## src/rtl/npu_definitions.sv

```systemverilog
// Shared NPU definitions: perf counter bank indices and sweep engine state encoding.
package npu_definitions;

   localparam int unsigned CNT_CYCLE         = 0;
   localparam int unsigned CNT_INSTR         = 1;
   localparam int unsigned CNT_MAC           = 2;
   localparam int unsigned CNT_MEM           = 3;
   localparam int unsigned CNT_STALL         = 4;
   localparam int unsigned NUM_PERF_COUNTERS = 5;
   localparam int unsigned PERF_SEL_W        = 4;

   typedef enum logic {
      ST_IDLE  = 1'b0,
      ST_SWEEP = 1'b1
   } sweep_state_e;

endpackage

```

## src/rtl/perf_sample_fifo.sv

```systemverilog
// Synchronous first-word-fall-through FIFO; push while full is accepted when a pop frees a slot.
module perf_sample_fifo #(
   parameter int unsigned WIDTH = 45,
   parameter int unsigned DEPTH = 8
) (
   input  logic                       clk,
   input  logic                       rst_n,
   input  logic                       push,
   input  logic [WIDTH-1:0]           push_data,
   input  logic                       pop,
   output logic [WIDTH-1:0]           pop_data,
   output logic                       full,
   output logic                       empty,
   output logic [$clog2(DEPTH):0]     count
);

   localparam int unsigned AW = $clog2(DEPTH);

   logic [WIDTH-1:0] mem [DEPTH];
   logic [AW-1:0]    wr_ptr;
   logic [AW-1:0]    rd_ptr;
   logic             push_ok;
   logic             pop_ok;

   assign empty    = (count == '0);
   assign full     = (count == (AW+1)'(DEPTH));
   assign pop_ok   = pop && !empty;
   assign push_ok  = push && (!full || pop_ok);
   assign pop_data = empty ? '0 : mem[rd_ptr];

   // Pointer and occupancy tracking.
   always_ff @(posedge clk or negedge rst_n) begin
      if (!rst_n) begin
         wr_ptr <= '0;
         rd_ptr <= '0;
         count  <= '0;
      end else begin
         if (push_ok) wr_ptr <= wr_ptr + AW'(1);
         if (pop_ok)  rd_ptr <= rd_ptr + AW'(1);
         case ({push_ok, pop_ok})
            2'b10:   count <= count + (AW+1)'(1);
            2'b01:   count <= count - (AW+1)'(1);
            default: count <= count;
         endcase
      end
   end

   // Storage array; contents are don't-care while empty, so no reset.
   always_ff @(posedge clk) begin
      if (push_ok) mem[wr_ptr] <= push_data;
   end

endmodule

```

## src/rtl/perf_counter_reader.sv

```systemverilog
// Sweeps the perf counter bank via select/value and streams tagged samples through a FWFT FIFO.
module perf_counter_reader
   import npu_definitions::*;
#(
   parameter int unsigned NUM_COUNTERS = NUM_PERF_COUNTERS,
   parameter int unsigned DATA_W       = 32,
   parameter int unsigned SEL_W        = PERF_SEL_W,
   parameter int unsigned INTERVAL_W   = 16,
   parameter int unsigned FIFO_DEPTH   = 8
) (
   input  logic                  clk,
   input  logic                  rst_n,
   input  logic                  start,
   input  logic                  periodic_en,
   input  logic [INTERVAL_W-1:0] interval,
   input  logic                  clear_missed,
   output logic [SEL_W-1:0]      counter_select,
   input  logic [DATA_W-1:0]     counter_value,
   output logic                  out_valid,
   input  logic                  out_ready,
   output logic [DATA_W-1:0]     out_data,
   output logic [SEL_W-1:0]      out_index,
   output logic                  out_last,
   output logic [7:0]            out_seq,
   output logic                  busy,
   output logic                  missed
);

   localparam int unsigned SEQ_W   = 8;
   localparam int unsigned ENTRY_W = SEQ_W + SEL_W + 1 + DATA_W;
   localparam int unsigned CNT_W   = $clog2(FIFO_DEPTH) + 1;

   sweep_state_e          state;
   logic [SEQ_W-1:0]      seq;
   logic [INTERVAL_W-1:0] tmr_cnt;
   logic                  timer_on_c;
   logic                  timer_fire_c;
   logic                  req_c;
   logic                  last_c;
   logic                  push_c;
   logic                  pop_c;
   logic [ENTRY_W-1:0]    push_entry;
   logic [ENTRY_W-1:0]    head_entry;
   logic                  fifo_full;
   logic                  fifo_empty;
   logic [CNT_W-1:0]      fifo_count;

   assign timer_on_c   = periodic_en && (interval != '0);
   assign timer_fire_c = timer_on_c && (tmr_cnt == INTERVAL_W'(1));
   assign req_c        = start || timer_fire_c;
   assign last_c       = (counter_select == SEL_W'(NUM_COUNTERS - 1));
   assign push_c       = (state == ST_SWEEP) && !fifo_full;
   assign push_entry   = {seq, counter_select, last_c, counter_value};
   assign pop_c        = out_valid && out_ready;
   assign out_valid    = !fifo_empty;
   assign {out_seq, out_index, out_last, out_data} = head_entry;

   // Interval timer: reloads while disabled, fires one request when it reaches 1.
   always_ff @(posedge clk or negedge rst_n) begin
      if (!rst_n) begin
         tmr_cnt <= '0;
      end else if (!timer_on_c || (tmr_cnt <= INTERVAL_W'(1))) begin
         tmr_cnt <= interval;
      end else begin
         tmr_cnt <= tmr_cnt - INTERVAL_W'(1);
      end
   end

   // Sweep FSM: steps the select, stalls on a full FIFO, flags dropped requests.
   always_ff @(posedge clk or negedge rst_n) begin
      if (!rst_n) begin
         state          <= ST_IDLE;
         counter_select <= '0;
         seq            <= '0;
         busy           <= 1'b0;
         missed         <= 1'b0;
      end else begin
         if (req_c && (state == ST_SWEEP)) missed <= 1'b1;
         else if (clear_missed)            missed <= 1'b0;

         case (state)
            ST_IDLE: begin
               if (req_c) begin
                  state          <= ST_SWEEP;
                  counter_select <= '0;
                  busy           <= 1'b1;
               end
            end
            ST_SWEEP: begin
               if (!fifo_full) begin
                  if (last_c) begin
                     state          <= ST_IDLE;
                     counter_select <= '0;
                     seq            <= seq + SEQ_W'(1);
                     busy           <= 1'b0;
                  end else begin
                     counter_select <= counter_select + SEL_W'(1);
                  end
               end
            end
            default: state <= ST_IDLE;
         endcase
      end
   end

   perf_sample_fifo #(
      .WIDTH (ENTRY_W),
      .DEPTH (FIFO_DEPTH)
   ) u_fifo (
      .clk       (clk),
      .rst_n     (rst_n),
      .push      (push_c),
      .push_data (push_entry),
      .pop       (pop_c),
      .pop_data  (head_entry),
      .full      (fifo_full),
      .empty     (fifo_empty),
      .count     (fifo_count)
   );

   // Full flag must always agree with the occupancy count.
   fifo_full_consistent: assert property (@(posedge clk) disable iff (!rst_n)
      fifo_full == (fifo_count == CNT_W'(FIFO_DEPTH)));

endmodule
```

## config.mk

```make
export PLATFORM = asap7
export DESIGN_NAME = perf_counter_reader
export DESIGN_NICKNAME = d
export VERILOG_FILES = /design/src/rtl/npu_definitions.sv /design/src/rtl/perf_sample_fifo.sv /design/src/rtl/perf_counter_reader.sv
export SDC_FILE = /design/constraint.sdc
export NUM_CORES = 1
export LEC_CHECK = 0
export BUFFER_PORTS_ARGS = -buffer_cell BUFx2_ASAP7_75t_R
export CAP_MARGIN = 0
export CORE_ASPECT_RATIO = 0.7
export CORE_UTILIZATION = 35
export CORNER = BC
export DETAILED_ROUTE_END_ITERATION = 10
export GPL_TIMING_DRIVEN = 0
export SLEW_MARGIN = 0
export SYNTH_ARGS = -nofsm -noshare
export SYNTH_HDL_FRONTEND = slang
export SYNTH_SLANG_ARGS = --single-unit
```

## constraint.sdc

```tcl
# times in ps, capacitances in fF
create_clock -name clk -period 260 [get_ports clk]
set_clock_uncertainty 15 [all_clocks]
set_input_delay 13 -clock clk [delete_from_list [all_inputs] [get_ports clk]]
set_output_delay 13 -clock clk [all_outputs]
set_load 2 [all_outputs]
```

# ---- Word-level counts from Yosys, hierarchy flattened
# Memories as Yosys holds them, arrays and structs flattened.
# Index checks and enable logic that the tools add are counted.
dict set report totals {
  inputBits 54
  output_inout_bits 52
  mem_count 1
  regBits 41
  word_cells 67
  ram_bits 360
}
# memory words width read_ports rd_ports_with_merged_regs write_ports line_no
set memory_table {}
lappend memory_table {u_fifo.mem 8 45 1 0 1 perf_sample_fifo.sv:19} ;# logic [WIDTH-1:0] mem [DEPTH];
dict set report classes {
  n_addsub 7
  reduce_logical 20
  magnitude_cmp 1
  n_bitwise 2
  n_mux 19
  eq_ne 8
}
# cell n
set ops {}
lappend ops {{$mux W45} 1}
lappend ops {{$eq A16 B1 Y1 const B} 1}
lappend ops {{$le A16 B1 Y1 const B} 1}
lappend ops {{$mux W16} 1}
lappend ops {{$pmux W4 S2} 2}
lappend ops {{$reduce_bool A16 Y1} 1}
lappend ops {{$sub A16 B1 Y16 const B} 1}
lappend ops {{$mux W4} 3}
lappend ops {{$mux W1} 10}
lappend ops {{$add A4 B1 Y4 const B} 2}
lappend ops {{$add A8 B1 Y8 const B} 1}
lappend ops {{$logic_and A1 B1 Y1} 7}
lappend ops {{$add A3 B1 Y3 const B} 2}
lappend ops {{$reduce_and A3 Y1} 2}
lappend ops {{$eq A4 B3 Y1 const B} 1}
lappend ops {{$eq A4 B4 Y1 const B} 1}
lappend ops {{$logic_not A4 Y1} 1}
lappend ops {{$ne A2 B2 Y1 const B} 2}
lappend ops {{$pmux W1 S2} 2}
lappend ops {{$reduce_bool A2 Y1} 2}
lappend ops {{$sub A4 B1 Y4 const B} 1}
lappend ops {{$logic_not A1 Y1} 3}
lappend ops {{$logic_or A1 B1 Y1} 3}
lappend ops {{$eq A2 B1 Y1 const B} 1}
lappend ops {{other kinds (4)} 5}

# ---- Depth between registers and ports, before layout
# Gate-level depths: netlist of run 1.
dict set report depth {
  ltp_word 8
  depth_mapped 11
  depth_no_buf 8
}

# ---- Cells and area by module
# Synthesis of run 1 repeated with hierarchy kept, for this count alone.
dict set report hier_totals {
  hier_cells 2244
  area_unflattened_um2 285.972
}
# module seq_area_each_um2 cells_each instances area_per_inst_um2
set by_module_without_submodules {}
lappend by_module_without_submodules {perf_sample_fifo 108.767 2070 1 260.107}
lappend by_module_without_submodules {perf_counter_reader 11.751 174 1 25.865}

# ---- Least setup slack after synthesis of run 1
# Ideal clock, no wire load.
dict set report synth_path {
  kind {register to register}
  from {register u_fifo.count[0]}
  to {register u_fifo.count[2]}
  n_path_buf 2
  arrival_time_ps 223.6
  stages_incl_launch_ff 11
  slack_ps 6.7
  path_cell_list {DFFASRHQNx1 > NAND3x2 > OAI21x1 > BUFx3 > AND3x1 > BUFx2 > FAx1 > INVx1 > AND3x1 > AO21x1 > XNOR2x2}
}
dict set report synth_between {
  elab_chain_cells 8
  elab_cells_between_ends 15
}
# item line_no
set synth_rtl {}
lappend synth_rtl {{from (decl)} perf_sample_fifo.sv:14} ;# output logic [$clog2(DEPTH):0] count
lappend synth_rtl {{from (signal assigned)} perf_sample_fifo.sv:41} ;# 2'b10: count <= count + (AW+1)'(1);
lappend synth_rtl {{from (signal assigned)} perf_sample_fifo.sv:42} ;# 2'b01: count <= count - (AW+1)'(1);
lappend synth_rtl {{from (signal assigned)} perf_sample_fifo.sv:43} ;# default: count <= count;
lappend synth_rtl {{$logic_not A4 Y1} perf_sample_fifo.sv:25} ;# assign empty = (count == '0);
lappend synth_rtl {{$logic_not A1 Y1} {perf_sample_fifo.sv:27, perf_counter_reader.sv:55}}
lappend synth_rtl {{$logic_and A1 B1 Y1} perf_counter_reader.sv:54} ;# assign pop_c = out_valid && out_ready;
lappend synth_rtl {{$logic_and A1 B1 Y1} perf_sample_fifo.sv:27} ;# assign pop_ok = pop && !empty;
lappend synth_rtl {{$logic_or A1 B1 Y1} perf_sample_fifo.sv:28} ;# assign push_ok = push && (!full || pop_ok);
lappend synth_rtl {{$logic_and A1 B1 Y1} perf_sample_fifo.sv:28}
lappend synth_rtl {{$eq A2 B1 Y1 / $eq A2 B2 Y1 (equally long branches)} perf_sample_fifo.sv:40} ;# case ({push_ok, pop_ok})
lappend synth_rtl {{$pmux W4 S2 / $reduce_bool A2 Y1 (equally long branches)} -}
# Several ways; a longest one is shown, not always the timed one.
# A chain may end at the register's enable or synchronous reset.

# ---- Worst setup path in the final report of run 1
dict set report layout_path {
  from {register u_fifo.rd_ptr[0]}
  to {output out_data[22]}
}
dict set report layout_between {
  elab_chain_cells 2
}
# item line_no
set layout_rtl {}
lappend layout_rtl {{from (decl)} perf_sample_fifo.sv:21} ;# logic [AW-1:0] rd_ptr;
lappend layout_rtl {{from (signal assigned)} perf_sample_fifo.sv:39} ;# if (pop_ok) rd_ptr <= rd_ptr + AW'(1);
lappend layout_rtl {{$mem_v2 Z8 W45} -}
lappend layout_rtl {{$mux W45} perf_sample_fifo.sv:29} ;# assign pop_data = empty ? '0 : mem[rd_ptr];
lappend layout_rtl {{to (decl)} perf_counter_reader.sv:21} ;# output logic [DATA_W-1:0] out_data,
# No other way between the ends.

==> impl_metrics.tcl, run 1 <==
set metrics [dict create \
    status "finished, violations left" \
    violations "negative setup slack" \
    netlist_area_sq_um 273.7 \
    clk_pin_slew_worst_paths_ps 19 \
    critical_path_class "reg -> out" \
    drtPass1Iterations 5 \
    fmax_ghz 3.323 \
    rrSetupSlack_ps 3 \
    slowest_stage "DFFASRHQNx1" \
    holdPathStages 7 \
    fin_nets 2673 \
    cts_tree "built" \
    slowest_delay_ps 49 \
    grt_pass1_wl_mm 11.04 \
    r2r_cells 8 \
    timing.setup.tns_ps -1554 \
    path_cells "BUFx6f > INVx3 > BUFx4f > OA211x2 > AO21x1 > OA211x2 > BUFx2" \
    setup_viol 45 \
    viasPerCell 7.517 \
    finalMaxSlewViolations 0 \
    dpl-instance-area_sq_um 289.4 \
    initial_core_util_pct 35.32 \
    antenna_cells 0 \
    core_area_sq_um 774.9 \
    r2r_start "u_fifo.count[2]" \
    synth.yosys.warnings 1 \
    die_x_um 35.42 \
    rsz0062_at_grt "true" \
    critPathRequiredTime_ps 232 \
    cap_violations 0 \
    final_core_util_pct 41.82 \
    drive_gt1_share_pct 41.38 \
    cts.sinks 401 \
    numCtsBuffers 21 \
    tightest_slew_ps 152.1 \
    track_usage_pct 9.767 \
    max_slew_margin_pct 52.47 \
    portBuffers 105 \
    insertion_delay_ps 70 \
    cts_buffer_depth 3 \
    wirelength_mm 7.532 \
    syn_to_final_growth_pct 18.42 \
    crit_family "compound AO/OA/AOI/OAI gates" \
    critPathLaunch "u_fifo.rd_ptr[0]" \
    cp_num_buf_inv 4 \
    worstHoldPathType "in -> reg" \
    cp.arrival_ps 273 \
    htreeDepth 1 \
    grt_pass1_vias 19110 \
    period_share_pct 115.7 \
    drt-initial-drc-count 559 \
    period_needed_ps 300.9 \
    synthCells 2146 \
    min_to "u_fifo.mem[5][14]" \
    gp_congestion 0.5799 \
    whs_ps 6.512 \
    worst_setup_path_start_kind "flop" \
    synth_cell_types 36 \
    final_area_sq_um 324.1 \
    peakVddDrop_uv 13040 \
    syn_avg_cell_area_sq_um 0.1275 \
    endpoint_kind "output port" \
    grt_max_degree 42 \
    wire_per_inst_um 2.645 \
    setup_slack_ps -40.92 \
    clock-root-buffer "BUFx8" \
    rr_endpoint "u_fifo.mem[3][20]" \
    die_h_um 25.40 \
    vias 21410 \
    rows 86 \
    die_area_sq_um 899.6 \
    grt.overflow.total 0 \
    ys_seq_area_share_pct 44.03 \
    ant_nets 0 \
    boundaryPins 106 \
    drc 0 \
    finalHoldViolations 0 \
    synth-seq-cells 401 \
    p_leak_nw 198.5 \
    dp_hpwl_mm 5.210 \
    min_from "counter_value[14]" \
    path_max_fanout 10 \
    p_per_area_nw_per_um2 46480 \
    cp_common_cell "OA211x2" \
]
state kept, by name, summed over array words and instances, names as in the netlist:
| signal | cells |
|---|---|
| state | 1 |
| u_fifo.mem | 360 |
| u_fifo.count | 4 |
| missed | 1 |
| u_fifo.wr_ptr | 3 |
| seq | 8 |
| u_fifo.rd_ptr | 3 |
| busy | 1 |
| tmr_cnt | 16 |
| counter_select | 4 |
stage by stage:
| stage | std cells | power (mW) | setup WS, ps |
|---|---|---|---|
| after global routing | 2848 | 15.52 | -47.13 |
| after floorplan | 2186 | 11.47 | 6.699 |
| final | 2848 | 15.06 | -40.92 |
| after CTS | 2843 | 14.98 | -41.00 |
| after global placement | 2507 | 12.87 | -10.12 |
| after detailed placement | 2507 | 12.95 | -13.15 |
final cells by class:
class                   count  area [sq um]
inverters                 199         8.879
fillers                  3816         450.8
clock buffers              33         8.194
plain buffers             171         16.24
clock inverters             4        0.5978
tie cells                  41         1.793
multi-input cells        1372         130.9
repair buffers            411         30.71
well taps                 216         6.299
flip-flops and latches    401         120.5
synthesized netlist by cell type, drive strengths merged:
cell         n  share of area [%]
OA21        78                2.9
AO21       349                 11
OR4         14               0.52
OAI21        5               0.21
DFFASRHQN   41                5.7
OR5          2              0.085
XOR2         5               0.29
AOI21       40                1.7
OAI22        2               0.11
AOI221       1              0.075
AND5         2              0.085
XNOR2       15               0.88
AND4        13               0.49
INV        199                3.2
TIEHI        1              0.016
FA           1              0.075
NOR2       173                5.5
DFFHQN     360                 38
AOI211       2               0.13
NAND2      217                6.9
AND2       175                5.6
OR3         64                2.0
AND3        27               0.86
OA211      181                7.7
AO31         1              0.085
OR2          2              0.064
AO221        1              0.053
NAND3        1               0.11
AOI22        1              0.053
BUF        173                5.0
kinds of logic (layout without fill, tap and decap cells):
logic type | after synthesis | count (layout) | share of synthesized area, %
and+or+nand+nor | 690 | 690 | 22.32
AOI/OAI and AO/OA | 661 | 661 | 24.20
DFF | 401 | 401 | 44.03
buffers and inverters | 372 | 818 | 8.188
xor gates and xnor gates | 20 | 20 | 1.172
adders and majority gates | 1 | 1 | 0.07458
other | 1 | 41 | 0.01598
layout by cell type, fill, tap and decap left out, types with 5 or more instances in the layout:
cell type,synthesis,final
OAI21x1,5,5
BUFx16f,0,18
DFFHQNx1,360,360
AOI21x1,40,40
AND4x1,12,11
XNOR2x2,15,15
XOR2x2,5,5
BUFx12,0,5
TIEHIx1,1,41
INVx1,194,191
INVx2,4,6
AND2x2,175,175
NAND2x1,217,217
OA211x2,181,181
DFFASRHQNx1,41,41
AND3x1,27,26
AO21x1,349,349
OA21x2,78,78
BUFx6f,5,31
BUFx2,142,458
NOR2x1,173,173
OR4x1,14,14
BUFx3,18,75
BUFx4f,8,22
OR3x1,64,64
where the power goes:
group | switching [mW] | leakage [nW] | internal (mW)
logic | 4.00 | 130 | 4.17
clock network | 0.838 | 8.31 | 0.885
registers | 0.672 | 60.1 | 4.50
tightest hold or removal path, delay by kind of cell:
family | cells | cell delay (ps)
compound gates | 1 | 18
buf+inv | 6 | 76
layer usage:
layer | vias to the layer above | global-route usage (%) | wire length (um) | part of all wire [%]
M1 | 7987 | - | - | -
M2 | 11890 | 25.18 | 3199 | 42
M3 | 1397 | 18.59 | 3341 | 44
M4 | 135 | 2.678 | 857 | 11
M5 | 4 | 1.080 | 130 | 1.7
M6 | 0 | 0 | 4 | 0.053
M7 | - | 0 | 0 | 0
how the worst max path moves through the flow:
stage	end	slack, ps	cells past startpoint
after CTS	out_data[25]	-41	7
after global placement	u_fifo.count[2]	-10	10
after floorplan	u_fifo.count[2]	7	10
after detailed placement	u_fifo.count[2]	-13	10
after global routing	out_data[22]	-47	6
final	out_data[22]	-41	7
timing repair:
item / 4_1_cts / 5_1_grt
setup endpoints to repair: 90 / 137
hold endpoints to repair: 327 / 0
pin swaps: 4 / 7
setup buffers: 10 / 7
gates cloned: 1 / 1
hold buffers: 288 / 0
resized for setup: 113 / 37
No activity file was read; power rests on OpenSTA's default activity.
==> inputs of run 2 (changes only) <==
==> constraint.sdc (replaced) <==
# times in ps, capacitances in fF
create_clock -name clk -period 260 [get_ports clk]
set_clock_uncertainty 15 [all_clocks]
set_input_delay 52 -clock clk [delete_from_list [all_inputs] [get_ports clk]]
set_output_delay 52 -clock clk [all_outputs]
set_load 2 [all_outputs]
==> run 2 against run 1 <==
Effect of this change: flip-flop and latch count did not move; largest power group unchanged; highest routed layer unchanged; utilization fell by 1.5 points; the flow finishes with violations (negative hold slack, negative setup slack); global-route usage fell by 0.079 points.
==> impl_metrics.tcl, run 2 (synthesis results as in run 1) <==
set metrics [dict create \
    drive_gt1_share_pct 37.52 \
    cp.arrival_ps 271 \
    largest-register "u_fifo.mem" \
    grt_max_degree 42 \
    slowest_stage "DFFASRHQNx1" \
    path_cells "BUFx6f > INVx3 > BUFx4f > OA211x2 > AO21x1 > OA211x2 > BUFx2" \
    setup_slack_ps -77.81 \
    mostFrequentLayoutCell "DFFHQNx1" \
    endpoint_kind "output port" \
    p_leak_nw 192.7 \
    gp_congestion 0.5799 \
    track_usage_pct 9.688 \
    crit_family "compound AO/OA/AOI/OAI gates" \
    timing.setup.tns_ps -3330 \
    clk_pin_slew_worst_paths_ps 18 \
    die_h_um 25.40 \
    dr_wl_m4_um 832 \
    fmax_ghz 2.960 \
    antenna_cells 0 \
    wire_per_inst_um 2.793 \
    finalMaxSlewViolations 0 \
    wl_m2_mm 3.262 \
    critical_path_class "reg -> out" \
    top_layer_used "M6" \
    core_area_sq_um 774.9 \
    numCtsBuffers 21 \
    drc 0 \
    syn_to_final_growth_pct 14.10 \
    largest_reg_flops 360 \
    boundaryPins 106 \
    dp_hpwl_mm 5.210 \
    cts_tree "built" \
    grt.overflow.total 0 \
    rrSetupSlack_ps 3 \
    cp_num_buf_inv 4 \
    worst_setup_path_start_kind "flop" \
    htreeDepth 1 \
    final_core_util_pct 40.30 \
    cp_common_cell "OA211x2" \
    viasPerCell 7.740 \
    top_regs "u_fifo.mem (360), tmr_cnt (16), seq (8)" \
    period_needed_ps 337.8 \
    worstHoldPathType "in -> async" \
    setup_viol 46 \
    insertion_delay_ps 70 \
    max_slew_margin_pct 52.75 \
    critPathRequiredTime_ps 193 \
    drtPass1Iterations 5 \
    path_max_fanout 10 \
    status "finished, violations left" \
    drt-initial-drc-count 517 \
    vias 20740 \
    finalHoldViolations 3 \
    cts.sinks 401 \
    cap_violations 0 \
    p_per_area_nw_per_um2 48110 \
    ant_nets 0 \
    final_cell_mix "DFFHQNx1, AO21x1, BUFx2" \
    die_area_sq_um 899.6 \
    rows 86 \
    grt_pass1_wl_mm 10.88 \
    peakVddDrop_uv 12710 \
    rsz0062_at_grt "true" \
    whs_ps -1.139 \
    violations "negative hold slack, negative setup slack" \
    portBuffers 105 \
    dr_wl_m3_mm 3.264 \
    slowest_delay_ps 49 \
    clock-root-buffer "BUFx8" \
    wirelength_mm 7.482 \
    cts_buffer_depth 3 \
    initial_core_util_pct 35.32 \
    tightest_slew_ps 151.2 \
    die_x_um 35.42 \
    grt_pass1_vias 18250 \
    fin_nets 2504 \
    period_share_pct 129.9 \
]
==> run 2: changes by cell type in the layout (fill, tap and decap cells not counted), moves of 2 or more <==
cell,delta
BUFx4f,+2
BUFx6f,+6
OR4x1,-2
BUFx3,+7
BUFx2,-183
OR4x2,+2
==> run 2: final cells by class <==
class	instances	area (sq um)
multi-input cells	1372	130.9
inverters	199	8.894
clock buffers	33	8.194
flip-flops and latches	401	120.5
plain buffers	172	16.50
fillers	3797	462.6
tie cells	41	1.793
clock inverters	4	0.5978
repair buffers	241	18.56
well taps	216	6.299
==> run 2: through the flow <==
| stage | cell area, sq um | setup slack [ps] | std cells | total power, mW |
|---|---|---|---|---|
| final | 312.3 | -77.81 | 2679 | 15.02 |
| after global routing | 312.3 | -86.12 | 2679 | 15.47 |
| after CTS | 310.2 | -80.00 | 2669 | 14.93 |
| after detailed placement | 289.4 | -28.60 | 2507 | 12.95 |
| after global placement | 289.4 | -28.07 | 2507 | 12.87 |
| after floorplan | 275.4 | 6.699 | 2186 | 11.47 |
==> run 2: metal layers <==
metal  vias up  track usage (%)
M7           -                0
M6           0                0
M5           4           0.9857
M4         124            2.750
M3        1398            18.07
M2       11560            25.40
M1        7649                -
==> run 2: path summary, 6_finish.rpt <==
kind,endpoint,cells past startpoint,start
max in group asynchronous,u_fifo.rd_ptr[1],2,rst_n
min,tmr_cnt[8],2,rst_n
min reg2reg,u_fifo.mem[6][37],1,u_fifo.mem[6][37]
min in group clk,u_fifo.mem[5][18],3,counter_value[18]
max,out_data[22],7,u_fifo.rd_ptr[0]
max reg2reg,u_fifo.mem[3][24],8,u_fifo.count[1]
==> run 2: power by group <==
| part | internal (mW) | switching, mW | total (mW) |
|---|---|---|---|
| sequential | 4.50 | 0.672 | 5.17 |
| combinational | 4.13 | 4.00 | 8.13 |
| clock | 0.885 | 0.836 | 1.72 |
==> run 2: timing repair <==
| action | 4_1_cts | 5_1_grt |
|---|---|---|
| cloned | 2 | 1 |
| hold buffers | 112 | 3 |
| resized for setup | 122 | 52 |
| hold endpoints to repair | 247 | 4 |
| pin swaps | 5 | 6 |
| setup buffers | 11 | 8 |
| setup endpoints to repair | 91 | 153 |
==> inputs of run 3 (changes only) <==
--- a/config.mk
+++ b/config.mk
@@ -12,7 +12,10 @@
 export CORNER = BC
 export DETAILED_ROUTE_END_ITERATION = 10
 export GPL_TIMING_DRIVEN = 0
+export SKIP_CTS_REPAIR_TIMING = 1
 export SLEW_MARGIN = 0
 export SYNTH_ARGS = -nofsm -noshare
 export SYNTH_HDL_FRONTEND = slang
+export SYNTH_HIERARCHICAL = 1
+export SYNTH_MINIMUM_KEEP_SIZE = 0
 export SYNTH_SLANG_ARGS = --single-unit
==> run 3 against run 2 <==
Effect of this change: the flow still finishes with violations (negative hold slack, negative setup slack); utilization up 0.32 points; area after synthesis up 4.5%; via count up 2.3%; total power up 0.54%; count of clock-buffer cells in the layout down 3; clock power down 6%; register-to-register slack worse by 69 ps; synthesized cell count up 4.6%; flip-flop and latch count unchanged; combinational power up 4.3%; largest cell class unchanged.
==> impl_metrics.tcl, run 3 <==
set metrics [dict create \
    cts_buffer_depth 3 \
    final_cell_mix "AO21x1, DFFHQNx1, BUFx2" \
    rrSetupSlack_ps -66 \
    clk_pin_slew_worst_paths_ps 15 \
    fin_cells 2770 \
    die_x_um 36.16 \
    core_area_sq_um 810.9 \
    post-place-ws_ps -73.73 \
    busiest_layer "M2" \
    period_share_pct 128.0 \
    m4_usage_pct 2.118 \
    endpoint_kind "output port" \
    slowest_delay_ps 51 \
    top_regs "u_fifo/mem (360), tmr_cnt (16), seq (8)" \
    cts.sinks 401 \
    p_leak_nw 207.6 \
    period_needed_ps 332.8 \
    worst_setup_path_start_kind "flop" \
    synth-seq-cells 401 \
    async_flop_share_pct 10.22 \
    grt_max_degree 42 \
    insertion_delay_ps 71 \
    drt-initial-drc-count 390 \
    cp_num_buf_inv 5 \
    netlist_area_sq_um 286.0 \
    rows 88 \
    ant_nets 0 \
    wire_per_inst_um 2.652 \
    grt.overflow.total 0 \
    violations "negative hold slack, negative setup slack" \
    grt.m3_usage_pct 16.16 \
    setup_viol 416 \
    mostFrequentLayoutCell "AO21x1" \
    path_max_fanout 5 \
    crit_family "buffers and inverters" \
    final_core_util_pct 40.62 \
    synth.yosys.warnings 33 \
    status "finished, violations left" \
    synthCells 2244 \
    htreeDepth 1 \
    fin_nets 2592 \
    yosys-top-cells-count "AO21x1, DFFHQNx1, INVx1" \
    cts_tree "built" \
    max_slew_margin_pct 53.09 \
    synth_top_area_share_pct 36.71 \
    vias 21220 \
    finalHoldViolations 4 \
    synthFlopType "DFFHQNx1" \
    syn_to_final_growth_pct 15.18 \
    drive_gt1_share_pct 32.48 \
    dp_hpwl_mm 5.441 \
    drc 0 \
    track_usage_pct 8.925 \
    synth_cell_types 44 \
    drtPass1Iterations 4 \
    largest-register "u_fifo/mem" \
    clock-root-buffer "BUFx8" \
    boundaryPins 106 \
    cp.arrival_ps 266 \
    die_h_um 25.92 \
    ys_seq_area_share_pct 42.14 \
    slowest_stage "DFFASRHQNx1" \
    worstHoldPathType "in -> async" \
    critical_path_class "reg -> out" \
    die_area_sq_um 937.2 \
    path_cells "BUFx6f > INVx3 > BUFx3 > BUFx3 > OA211x2 > OR3x1 > AND3x1 > BUFx2" \
    largest_reg_flops 360 \
    grtUsagem2_pct 24.18 \
    whs_ps -0.6418 \
    finalMaxSlewViolations 0 \
    grt_pass1_wl_mm 10.53 \
    antenna_cells 0 \
    portBuffers 105 \
    viasPerCell 7.661 \
    wirelength_mm 7.346 \
    timing.setup.tns_ps -15258 \
    p_per_area_nw_per_um2 45860 \
    dp.cells 2609 \
    numCtsBuffers 21 \
    tightest_slew_ps 150.1 \
    initial_core_util_pct 35.27 \
    gp_congestion 0.5751 \
    critPathRequiredTime_ps 193 \
    grt_pass1_vias 18200 \
    syn_avg_cell_area_sq_um 0.1274 \
    cap_violations 0 \
    synth.most_common_cell "AO21x1" \
    cp_common_cell "BUFx3" \
    yosysTopAreaCell "DFFHQNx1" \
    synthTopCellsByArea "DFFHQNx1, AO21x1, AOI21x1, AND3x1, DFFASRHQNx1" \
    rsz0062_at_grt "true" \
    setup_slack_ps -72.79 \
    fmax_ghz 3.005 \
    peakVddDrop_uv 11760 \
]
==> run 3: changes by cell type in the layout (fill, tap and decap cells not counted), moves of 69 or more <==
cell and change:
AND2x2 -69, AND3x1 +165, AOI21x1 +149, NAND2x1 -120
NOR2x1 -160, OA211x2 -88
==> run 3: path summary, 6_finish.rpt <==
| path | startpoint | end | depth (start not counted) |
|---|---|---|---|
| max | u_fifo/rd_ptr[1] | out_data[4] | 8 |
| max reg2reg | u_fifo/count[0] | u_fifo/count[1] | 12 |
| min in group clk | counter_value[30] | u_fifo/mem[1][30] | 3 |
| min reg2reg | busy | busy | 1 |
| min | rst_n | tmr_cnt[3] | 2 |
| max in group asynchronous | rst_n | tmr_cnt[0] | 3 |
==> run 3: power breakdown <==
group | total [mW] | leakage, nW | internal, mW | switching [mW]
clock network | 1.62 | 7.45 | 0.788 | 0.828
registers | 5.01 | 61.3 | 4.22 | 0.785
logic | 8.48 | 139 | 4.24 | 4.24
==> run 3: area by class of cell <==
class / instances / area (sq um)
inverter: 258 / 11.49
tap: 221 / 6.444
clock inverter: 5 / 0.6415
buffer: 187 / 23.42
multi-input combinational: 1394 / 140.6
fill: 3892 / 481.5
sequential: 401 / 120.5
tie: 41 / 1.793
clock buffer: 30 / 7.334
timing repair buffer: 233 / 17.18
==> run 3: stage by stage <==
stage          total power [mW]  cell area (sq um)
5_1_grt                   15.58              329.4
3_5_place_dp              13.32              309.7
3_3_place_gp              13.23              309.7
2_1_floorplan             11.85              295.6
6_report                  15.10              329.4
4_1_cts                   14.88              317.7
==> run 3: per-layer routing <==
layer / vias to the layer above / wire length [um] / part of all wire, %
M1: 8117 / - / -
M2: 11680 / 3311 / 45
M3: 1296 / 3151 / 43
M4: 123 / 743 / 10
M5: 0 / 140 / 1.9
M6: 0 / 0 / 0
M7: - / 0 / 0
==> run 3: logic make-up (layout without fill, tap and decap cells) <==
group                      after synthesis  count (layout)  synth area share (%)
AOI/OAI and AO/OA                      824             824                 29.71
xor gates and xnor gates                19              19                 1.081
adders and majority gates                1               1               0.07138
buffers and inverters                  447             713                 9.677
DFF                                    401             401                 42.14
other                                    2              41               0.03059
and+or+nand+nor                        550             550                 17.29
==> run 3: worst register-to-register path, delay by kind of cell (launching register included) <==
family	cells	stage delay, ps
flip-flops	1	54
buffers and inverters	4	45
AND/OR/NAND/NOR	4	83
AO/OA/AOI/OAI	3	62
adder cells (fa/ha/maj)	1	51
